<file path="src/rtl/btn_evt_ctrl.sv">
// btn_evt_ctrl: input conditioning for four push buttons.
// Each raw pad level is synchronized (2 flops), debounced with a per-button
// counter, and turned into a sticky press event. A round-robin arbiter offers
// pending events one at a time over a valid/ready handshake.
//
// Ports:
//   clk        block clock, rising edge
//   rst        synchronous active-high reset
//   btn_core   raw asynchronous button levels (1 = pressed)
//   evt_ready  consumer accepts the offered event
//   ovf_clr    one-cycle pulse clearing all evt_ovf bits
//   btn_level  debounced button levels
//   evt_valid  an event is being offered
//   evt_id     index of the offered button (meaningful while evt_valid)
//   evt_ovf    sticky per-button flag: a press was lost while already pending
module btn_evt_ctrl #(
  parameter int unsigned DEB_CYCLES = 50000,
  parameter int unsigned DEB_W      = 16
) (
  input  logic       clk,
  input  logic       rst,
  input  logic [3:0] btn_core,
  input  logic       evt_ready,
  input  logic       ovf_clr,
  output logic [3:0] btn_level,
  output logic       evt_valid,
  output logic [1:0] evt_id,
  output logic [3:0] evt_ovf
);

  typedef enum logic {StIdle, StOffer} state_e;

  localparam logic [DEB_W-1:0] CntMax = DEB_W'(DEB_CYCLES - 1);

  state_e           state_q;
  logic [3:0]       s1_q, s2_q;
  logic [3:0]       pend_q;
  logic [DEB_W-1:0] cnt_q [4];
  logic [1:0]       rr_last_q;

  logic [3:0] cnt_done;
  logic [3:0] press;
  logic [3:0] pend_clr;
  logic [3:0] ovf_set;
  logic       pick_any;
  logic [1:0] pick_id;
  logic [1:0] scan_idx;

  // Press = debounced level about to go 0->1. Clear = accept of the offered id.
  always_comb begin
    cnt_done = '0;
    press    = '0;
    pend_clr = '0;
    for (int i = 0; i < 4; i++) begin
      cnt_done[i] = (cnt_q[i] == CntMax);
      press[i]    = s2_q[i] & ~btn_level[i] & cnt_done[i];
      pend_clr[i] = (state_q == StOffer) && evt_ready && (evt_id == 2'(i));
    end
    // A press that collides with its own accept is not a lost event.
    ovf_set = press & pend_q & ~pend_clr;
  end

  // Round-robin scan starting just after the last served button.
  always_comb begin
    pick_any = 1'b0;
    pick_id  = 2'd0;
    scan_idx = 2'd0;
    for (int k = 1; k <= 4; k++) begin
      scan_idx = rr_last_q + 2'(k);
      if (!pick_any && pend_q[scan_idx]) begin
        pick_any = 1'b1;
        pick_id  = scan_idx;
      end
    end
  end

  // Synchronizer, debounce, pending events and overflow flags.
  always_ff @(posedge clk) begin
    if (rst) begin
      s1_q      <= '0;
      s2_q      <= '0;
      btn_level <= '0;
      pend_q    <= '0;
      evt_ovf   <= '0;
      for (int i = 0; i < 4; i++) begin
        cnt_q[i] <= '0;
      end
    end else begin
      s1_q <= btn_core;
      s2_q <= s1_q;
      for (int i = 0; i < 4; i++) begin
        if (s2_q[i] == btn_level[i]) begin
          cnt_q[i] <= '0;
        end else if (cnt_done[i]) begin
          btn_level[i] <= s2_q[i];
          cnt_q[i]     <= '0;
        end else begin
          cnt_q[i] <= cnt_q[i] + DEB_W'(1);
        end
      end
      // Set after clear so a same-edge press keeps the event pending.
      pend_q  <= (pend_q & ~pend_clr) | press;
      // Set wins over ovf_clr.
      evt_ovf <= (ovf_clr ? 4'b0000 : evt_ovf) | ovf_set;
    end
  end

  // Arbiter FSM with registered outputs.
  always_ff @(posedge clk) begin
    if (rst) begin
      state_q   <= StIdle;
      evt_valid <= 1'b0;
      evt_id    <= 2'd0;
      rr_last_q <= 2'd3;
    end else begin
      unique case (state_q)
        StIdle: begin
          if (pick_any) begin
            evt_id    <= pick_id;
            evt_valid <= 1'b1;
            state_q   <= StOffer;
          end
        end
        StOffer: begin
          if (evt_ready) begin
            rr_last_q <= evt_id;
            evt_valid <= 1'b0;
            state_q   <= StIdle;
          end
        end
        default: begin
          evt_valid <= 1'b0;
          state_q   <= StIdle;
        end
      endcase
    end
  end

endmodule

</file>
<file path="config.mk">
export PLATFORM = asap7
export DESIGN_NAME = btn_evt_ctrl
export DESIGN_NICKNAME = d
export VERILOG_FILES = /design/src/rtl/btn_evt_ctrl.sv
export SDC_FILE = /design/constraint.sdc
export NUM_CORES = 1
export LEC_CHECK = 0
export ABC_CLOCK_PERIOD_IN_PS = 250
export BUFFER_PORTS_ARGS = -buffer_cell BUFx4_ASAP7_75t_R
export CAP_MARGIN = 20
export CORE_UTILIZATION = 29
export CORNER = BC
export DETAILED_ROUTE_END_ITERATION = 16
export GPL_TIMING_DRIVEN = 1
export HOLD_SLACK_MARGIN = 6.0
export PLACE_DENSITY = 0.56
export SYNTH_ARGS = -nofsm -noshare
export SYNTH_HDL_FRONTEND = slang
export SYNTH_SLANG_ARGS = --single-unit
</file>
<file path="constraint.sdc">
# times in ps, capacitances in fF
create_clock -name clk -period 250 [get_ports clk]
set_input_delay 12.5 -clock clk [delete_from_list [all_inputs] [get_ports clk]]
set_output_delay 12.5 -clock clk [all_outputs]
set_load 0.5 [all_outputs]
</file>
==> impl_metrics.yaml, run 1 <==
status:
  outcome: "finished, final reports clean"
worst_setup_path:
  cp_common_cell: "OR4x1"
  slowest_stage: "OR5x1"
  worstPathMaxFanout: 9
  cp-end-kind: "register"
  cp_data_required_time_ps: 290
  path_cells: "OR4x2, OR4x1, OR5x1, OR4x1, AOI21x1"
  startpoint_type: "register"
  path_class: "reg2reg"
  worst_ep_arrival_time_ps: 263
  cpPeakStageDelay_ps: 51
synthesis:
  syn_nets: 423
  ys_types: 29
  synthesis.area_um2: 56.4
  ys_ff_latch: 90
  yosysWarnings: 1
  syn_inst: 415
  syn_area_per_cell_um2: 0.136
  ys_seq_area_frac: 0.466
cells_and_area:
  area_growth_syn_to_layout_pct: 13.6
  layout_commonest_cell: "DFFHQNx1"
  final_cell_mix: "DFFHQNx1, NAND2x1, AND3x1, INVx1, BUFx4"
  diodes: 0
  finalNonFillerCells: 566
  layout-drive-gt1-share: 0.310
  nets: 467
  postLayoutCellArea_um2: 64.0
timing:
  setup_slack_ps: 26.3
  fmaxAchievable_ghz: 4.47
  skew_ps: 3.59
  worst_pin_slew_ps: 72.1
  finalCriticalPeriod_ps: 224
  rsz0062_at_grt: "no"
  final_hold_viol_count: 0
  finalSetupViolCount: 0
  fin_crit_sh: 0.895
  hold_slack_ps: 7.99
  final_max_slew_viol_count: 0
  slew_headroom: 0.775
  setup_tns_ps: 0
global_routing:
  grt_pass1_vias: 3459
  top_usage_layer: "M2"
  grt_pass1_wl_mm: 1.49
  grt-ovfl-total: 0
  grt_use_m3: 0.0853
  grt_use_m2: 0.105
  track_usage: 0.0448
  grt_max_degree: 15
  use_m4: 0.00978
cts:
  cts_tree: "built"
  clk_latency_ps: 49
  htreeDepth: 3
  clockBufferDepth: 2
  cts_setup_buffers: 0
  cts_buffers: 9
  cts_num_sinks: 90
  clk_pin_slew_ps: 21
  cts_root_buffer: "BUFx4"
drt:
  finalWirelength_um: 874
  dr_wl_m3_um: 409
  first_pass_iters: 3
  drt_iter0_drc: 143
  post-route-drc-count: 0
  num_vias: 3513
  via_per_inst: 6.21
  drt-m2-wl_um: 406
  ant_nets: 0
  route.m4.wl_um: 32
  wire_per_inst_um: 1.54
floorplanning:
  row_count: 51
  chipWidth_um: 15.9
  die_area_um2: 254
  core_area_um2: 191
  io_pins: 19
  die_h_um: 15.9
  start_util: 0.295
placement:
  gp_congestion: 0.537
  dpl.hpwl_um: 627
  dpl_worst_slack_ps: 26.4
  place_area_um2: 60.8
  portBuffers: 18
  dp.cells: 531
pwr:
  peakVddDrop_uv: 2960
  leakagePower_uw: 0.0393
  p_per_area_nw_per_um2: 14300
min_path:
  hold_path.class: "in2reg"
run:
  maxCapViolCount: 0
## sequential cells by signal, summed over array words and instances, names as in the netlist
name,count
evt_valid,1
pend_q,4
s2_q,4
btn_level,4
state_q,1
evt_ovf,4
evt_id,2
rr_last_q,2
cnt_q,64
s1_q,4
## cell usage after synthesis
library cell,n,area (µm²)
OR4x2,1,0.117
BUFx2,5,0.365
AND2x4,2,0.292
AO221x1,1,0.146
OA22x2,1,0.146
NAND2x1,48,4.20
NOR2x1,11,0.962
AND4x1,8,0.816
AO32x1,1,0.117
AND2x2,23,2.01
OA21x2,6,0.612
BUFx3,3,0.262
OR4x1,19,1.94
OAI21x1,12,1.40
AND5x1,1,0.117
OR2x2,18,1.57
AND3x1,48,4.20
OR3x1,23,2.01
DFFHQNx1,90,26.2
AND3x2,9,0.919
INVx1,36,1.57
XNOR2x2,1,0.160
OR5x1,8,0.933
OA211x2,9,1.05
AO21x1,7,0.612
XOR2x2,16,2.57
XNOR2x1,1,0.175
BUFx6f,1,0.146
AOI21x1,6,0.700
## per-stage QoR
stage | power [µW] | util
finish | 917 | 0.335
global route | 940 | 0.335
CTS | 924 | 0.335
detailed placement | 587 | 0.318
global placement | 587 | 0.318
floorplan | 580 | -
## routing by layer
layer,vias to the layer above,part of all wire
M5,0,0.029
M3,84,0.47
M2,1897,0.46
M7,-,0
M1,1510,-
M4,22,0.037
M6,0,0
## power breakdown
| part | switching, µW | internal, µW |
|---|---|---|
| clock | 188 | 158 |
| combinational | 12.2 | 14.9 |
| sequential | 2.69 | 541 |
| total | 203 | 714 |
## area by class of cell
| cell class | instances | area (µm²) |
|---|---|---|
| fill | 925 | 127 |
| multi-input combinational | 280 | 27.8 |
| sequential | 90 | 26.2 |
| timing repair buffer | 42 | 3.66 |
| tap | 102 | 2.97 |
| inverter | 36 | 1.57 |
| clock buffer | 13 | 1.53 |
| clock inverter | 3 | 0.248 |
## cells by family after synthesis
group / share of synthesized area
flip-flops: 0.466
buffers and inverters: 0.0416
AO/OA/AOI/OAI: 0.0848
AND/OR/NAND/NOR: 0.356
XOR/XNOR: 0.0515
## repair_timing
action / in CTS / in global routing
resized for setup: 0 / 0
hold buffers: 19 / 0
endpoints found under the hold margin: 19 / 0
## path summary, 6_finish.rpt
check,slack (ps),start,depth (start not counted),to
worst max register to register,26,cnt_q[1][1],5,evt_ovf[1]
worst max-delay path,26,cnt_q[1][1],5,evt_ovf[1]
worst min-delay path,8,evt_ready,4,rr_last_q[0]
worst min register to register,30,s1_q[1],1,s2_q[1]
## worst max-delay path, delay by kind of cell, from the launching register on
kind | cells | cell delay [ps]
flip-flops | 1 | 49
AO/OA/AOI/OAI | 1 | 10
AND/OR/NAND/NOR | 4 | 155
Note: power is estimated with default switching activity, not from simulation.
==> inputs of run 2 (changes only) <==
--- a/config.mk
+++ b/config.mk
@@ -10,6 +10,7 @@
 export CAP_MARGIN = 20
 export CORE_UTILIZATION = 29
 export CORNER = BC
+export CTS_BUF_LIST = BUFx8_ASAP7_75t_R
 export DETAILED_ROUTE_END_ITERATION = 16
 export GPL_TIMING_DRIVEN = 1
 export HOLD_SLACK_MARGIN = 6.0
==> run 2 against run 1 <==
  * Cell count is 0.88% lower
  * Fmax rose by 0.43%
  * Global-route usage barely moved
  * Die area unchanged
  * Combinational power is 6% lower
  * Clock-buffer cell count is 4 lower
  * Worst hold slack better by 1.6 ps
  * Clock skew decreased by 0.58 ps
  * Critical path type unchanged
==> impl_metrics.yaml, run 2 (synthesis gave the netlist of run 1 again) <==
placement:
  dp.cells: 531
  dpl.hpwl_um: 627
  portBuffers: 18
  gp_congestion: 0.537
  place_area_um2: 60.8
cells_and_area:
  final_cell_mix: "DFFHQNx1, NAND2x1, AND3x1, INVx1"
  multi_input_area_um2: 27.8
  nets: 462
  largest_reg_flops: 64
  layout-drive-gt1-share: 0.298
  largest_register: "cnt_q"
  area_growth_syn_to_layout_pct: 13.3
  finalNonFillerCells: 561
  diodes: 0
  layout_commonest_cell: "DFFHQNx1"
  postLayoutCellArea_um2: 63.9
  fillCellCount: 912
  regArea_um2: 26.2
timing:
  rsz0062_at_grt: "no"
  fmaxAchievable_ghz: 4.49
  finalSetupViolCount: 0
  fin_crit_sh: 0.891
  finalCriticalPeriod_ps: 223
  final_hold_viol_count: 0
  final_max_slew_viol_count: 0
  setup_tns_ps: 0
  worst_pin_slew_ps: 72.3
  skew_ps: 3.01
  slew_headroom: 0.774
pwr:
  peakVddDrop_uv: 3390
  leakagePower_uw: 0.0394
  p_per_area_nw_per_um2: 14800
global_routing:
  grt-ovfl-total: 0
  grt_pass1_wl_mm: 1.48
  grt_max_degree: 15
  grt_pass1_vias: 3387
  track_usage: 0.0444
floorplanning:
  core_area_um2: 191
  die_area_um2: 254
  row_count: 51
  start_util: 0.295
  chipWidth_um: 15.9
  io_pins: 19
  die_h_um: 15.9
drt:
  drt_iter0_drc: 125
  finalWirelength_um: 876
  wire_per_inst_um: 1.56
  first_pass_iters: 3
  num_vias: 3497
  via_per_inst: 6.23
  ant_nets: 0
  post-route-drc-count: 0
worst_setup_path:
  cpPeakStageDelay_ps: 51
  cp_data_required_time_ps: 282
  startpoint_type: "register"
  cp_num_buf_inv: 0
  worst_ep_arrival_time_ps: 254
  ff2ff_setup_slack_ps: 27
  cp-end-kind: "register"
  cp_common_cell: "OR4x1"
  slowest_stage: "OR5x1"
  path_class: "reg2reg"
  worstPathMaxFanout: 9
  path_cells: "OR4x2, OR4x1, OR5x1, OR4x1, AOI21x1"
  cp_top_family: "simple AND/OR/NAND/NOR gates"
run:
  maxCapViolCount: 0
cts:
  cts_setup_buffers: 0
  htreeDepth: 3
  cts_tree: "built"
  clk_latency_ps: 42
  cts_root_buffer: "BUFx8"
  cts_buffers: 9
  clk_pin_slew_ps: 14
  clockBufferDepth: 2
  cts_num_sinks: 90
min_path:
  hold_path.class: "in2reg"
status:
  outcome: "finished, final reports clean"
[run 2: cell count changes in the layout (fill, tap and decap cells not counted)]
cell    change
BUFx4       -9
BUFx8       +9
BUFx2       -7
BUFx12      -2
INVx1       +2
INVx2       +2
[run 2: worst reg2reg max path, stage by stage (launching register included)]
cell and delay, ps:
DFFHQNx1 47, OR4x2 44, OR4x1 28, OR5x1 51, OR4x1 34, AOI21x1 10
[run 2: metal layers]
metal,vias up,track usage,wire length [µm]
M1,1500,-,-
M2,1877,0.105,404
M3,97,0.0847,411
M4,23,0.00931,34
M5,0,0.0187,25
M6,0,0,0
M7,-,0,0
[run 2: layout make-up]
class	instances	area share
Multi-Input combinational cell	280	0.435
Clock buffer	9	0.0246
Inverter	36	0.0246
Sequential cell	90	0.411
Clock inverter	7	0.00707
Tap cell	102	0.0466
Timing Repair Buffer	37	0.0516
[run 2: path summary, 6_finish.rpt]
check,to,startpoint,depth (start not counted)
setup reg to reg,evt_ovf[1],cnt_q[1][1],5
hold / removal,evt_ovf[2],ovf_clr,4
setup / recovery,evt_ovf[1],cnt_q[1][1],5
hold reg to reg,s2_q[1],s1_q[1],1
[run 2: what timing repair did]
action	4_1_cts	5_1_grt
endpoints found under the hold margin	19	0
resized for setup	0	0
hold buffers	14	0
[run 2: power breakdown]
group / switching (µW) / internal, µW / total (µW)
Sequential: 2.68 / 545 / 548
Clock: 196 / 175 / 370
Combinational: 11.9 / 13.6 / 25.5
Total: 210 / 733 / 943
[run 2: metrics by stage]
stage / hold slack, ps / worst slack (ps) / power (µW) / utilization
finish: 9.55 / 27.2 / 943 / 0.334
global route: 8.59 / 20.2 / 968 / 0.334
CTS: 8.67 / 26.8 / 950 / 0.334
detailed placement: 32.5 / 26.4 / 587 / 0.318
global placement: 32.8 / 28.9 / 587 / 0.318
floorplan: 14.7 / 32.4 / 580 / -
==> inputs of run 3 (changes only) <==
--- a/config.mk
+++ b/config.mk
@@ -5,7 +5,7 @@
 export SDC_FILE = /design/constraint.sdc
 export NUM_CORES = 1
 export LEC_CHECK = 0
-export ABC_CLOCK_PERIOD_IN_PS = 250
+export ABC_CLOCK_PERIOD_IN_PS = 260
 export BUFFER_PORTS_ARGS = -buffer_cell BUFx4_ASAP7_75t_R
 export CAP_MARGIN = 20
 export CORE_UTILIZATION = 29
==> constraint.sdc (replaced) <==
# times in ps, capacitances in fF
create_clock -name clk -period 260 [get_ports clk]
set_input_delay 13 -clock clk [delete_from_list [all_inputs] [get_ports clk]]
set_output_delay 13 -clock clk [all_outputs]
set_load 0.5 [all_outputs]
==> run 3 against run 2 <==
  * Clock-buffer cell count unchanged
  * Largest cell class unchanged
  * Core utilization down 0.13 points
  * Global-route usage about the same
  * Power decreased by 2.4%
  * Design area fell by 0.39%
  * Sequential share of layout area grew 0.16 points
  * Clock power about the same
  * Critical path depth is the same
  * Critical path type unchanged
  * Fmax decreased by 2.9%
  * Clock skew decreased by 0.093 ps
  * Highest routed layer unchanged
  * Wire length fell by 0.34%
==> impl_metrics.yaml, run 3 (synthesis gave the netlist of run 1 again) <==
cells_and_area:
  layout_commonest_cell: "DFFHQNx1"
  diodes: 0
  regArea_um2: 26.2
  postLayoutCellArea_um2: 63.6
  multi_input_area_um2: 27.8
  largest_register: "cnt_q"
  largest_reg_flops: 64
  nets: 458
  area_growth_syn_to_layout_pct: 12.9
  final_cell_mix: "DFFHQNx1, NAND2x1, AND3x1, INVx1"
  layout-drive-gt1-share: 0.295
  fillCellCount: 864
cts:
  cts_tree: "built"
  clockBufferDepth: 2
  clk_pin_slew_ps: 15
  cts_root_buffer: "BUFx8"
  htreeDepth: 3
  cts_buffers: 9
  clk_latency_ps: 42
  cts_setup_buffers: 0
  cts_num_sinks: 90
drt:
  first_pass_iters: 4
  via_per_inst: 6.28
  drt_iter0_drc: 92
  ant_nets: 0
  num_vias: 3500
  post-route-drc-count: 0
  wire_per_inst_um: 1.57
  finalWirelength_um: 873
status:
  outcome: "finished, final reports clean"
floorplanning:
  start_util: 0.295
  die_h_um: 15.9
  chipWidth_um: 15.9
  die_area_um2: 254
  row_count: 51
  io_pins: 19
  core_area_um2: 191
timing:
  finalCriticalPeriod_ps: 229
  fmaxAchievable_ghz: 4.36
  slew_headroom: 0.774
  final_hold_viol_count: 0
  worst_pin_slew_ps: 72.4
  skew_ps: 2.92
  finalSetupViolCount: 0
  fin_crit_sh: 0.882
  final_max_slew_viol_count: 0
  setup_tns_ps: 0
  rsz0062_at_grt: "no"
global_routing:
  grt_max_degree: 16
  grt_pass1_wl_mm: 1.47
  grt_pass1_vias: 3314
  grt-ovfl-total: 0
  track_usage: 0.0443
worst_setup_path:
  worstPathMaxFanout: 9
  cpPeakStageDelay_ps: 51
  cp_common_cell: "OR4x1"
  worst_ep_arrival_time_ps: 260
  cp_data_required_time_ps: 291
  startpoint_type: "register"
  cp-end-kind: "register"
  slowest_stage: "OR5x1"
  path_cells: "OR4x2, OR4x1, OR5x1, OR4x1, AOI21x1"
  path_class: "reg2reg"
placement:
  portBuffers: 18
  place_area_um2: 60.5
  gp_congestion: 0.550
  dpl.hpwl_um: 621
run:
  maxCapViolCount: 0
pwr:
  p_per_area_nw_per_um2: 14500
  peakVddDrop_uv: 3200
  leakagePower_uw: 0.0389
min_path:
  hold_path.class: "in2reg"
[run 3: metal layers]
layer,vias up,GRT usage,wire [µm]
M1,1491,-,-
M2,1892,0.102,391
M3,97,0.0849,410
M4,20,0.0107,45
M5,0,0.0188,25
M6,0,0,0
M7,-,0,0
[run 3: worst paths after layout]
path | depth (start not counted) | end | from | slack, ps
setup / recovery | 5 | evt_ovf[1] | cnt_q[1][0] | 31
hold / removal | 4 | evt_ovf[1] | ovf_clr | 9
setup reg to reg | 5 | evt_ovf[1] | cnt_q[1][0] | 31
hold reg to reg | 1 | s2_q[1] | s1_q[1] | 32
[run 3: critical path: cells and delay by family, from the launching register on]
| kind | cells | cell delay [ps] |
|---|---|---|
| AOI/OAI and AO/OA | 1 | 9 |
| and+or+nand+nor | 4 | 156 |
| DFF | 1 | 50 |
[run 3: stage by stage]
stage / instances / util / worst slack (ps) / total power [µW] / hold slack, ps
final: 557 / 0.333 / 30.6 / 921 / 9.27
after global routing: 557 / 0.333 / 25.9 / 945 / 8.67
after CTS: 557 / 0.333 / 31.6 / 927 / 8.38
after detailed placement: 527 / 0.317 / 31.4 / 564 / 33.0
after global placement: 527 / 0.317 / 34.8 / 563 / 33.0
after floorplan: 415 / - / 42.4 / 558 / 15.2
[run 3: power breakdown]
group	internal, µW	leakage (µW)	switching (µW)
clock	172	0.00176	199
sequential	524	0.0147	2.76
combinational	12.7	0.0224	11.1
total	708	0.0389	212
[run 3: cell type report]
class / count / share of cell area
Multi-Input combinational cell: 280 / 0.436
Clock buffer: 9 / 0.0247
Timing Repair Buffer: 33 / 0.0463
Sequential cell: 90 / 0.412
Inverter: 36 / 0.0247
Clock inverter: 7 / 0.00871
Tap cell: 102 / 0.0467
[run 3: what timing repair did]
action	in CTS	in global routing
resized for setup	0	0
hold endpoints to repair	18	0
endpoints found under the setup margin	0	0
hold buffers	14	0
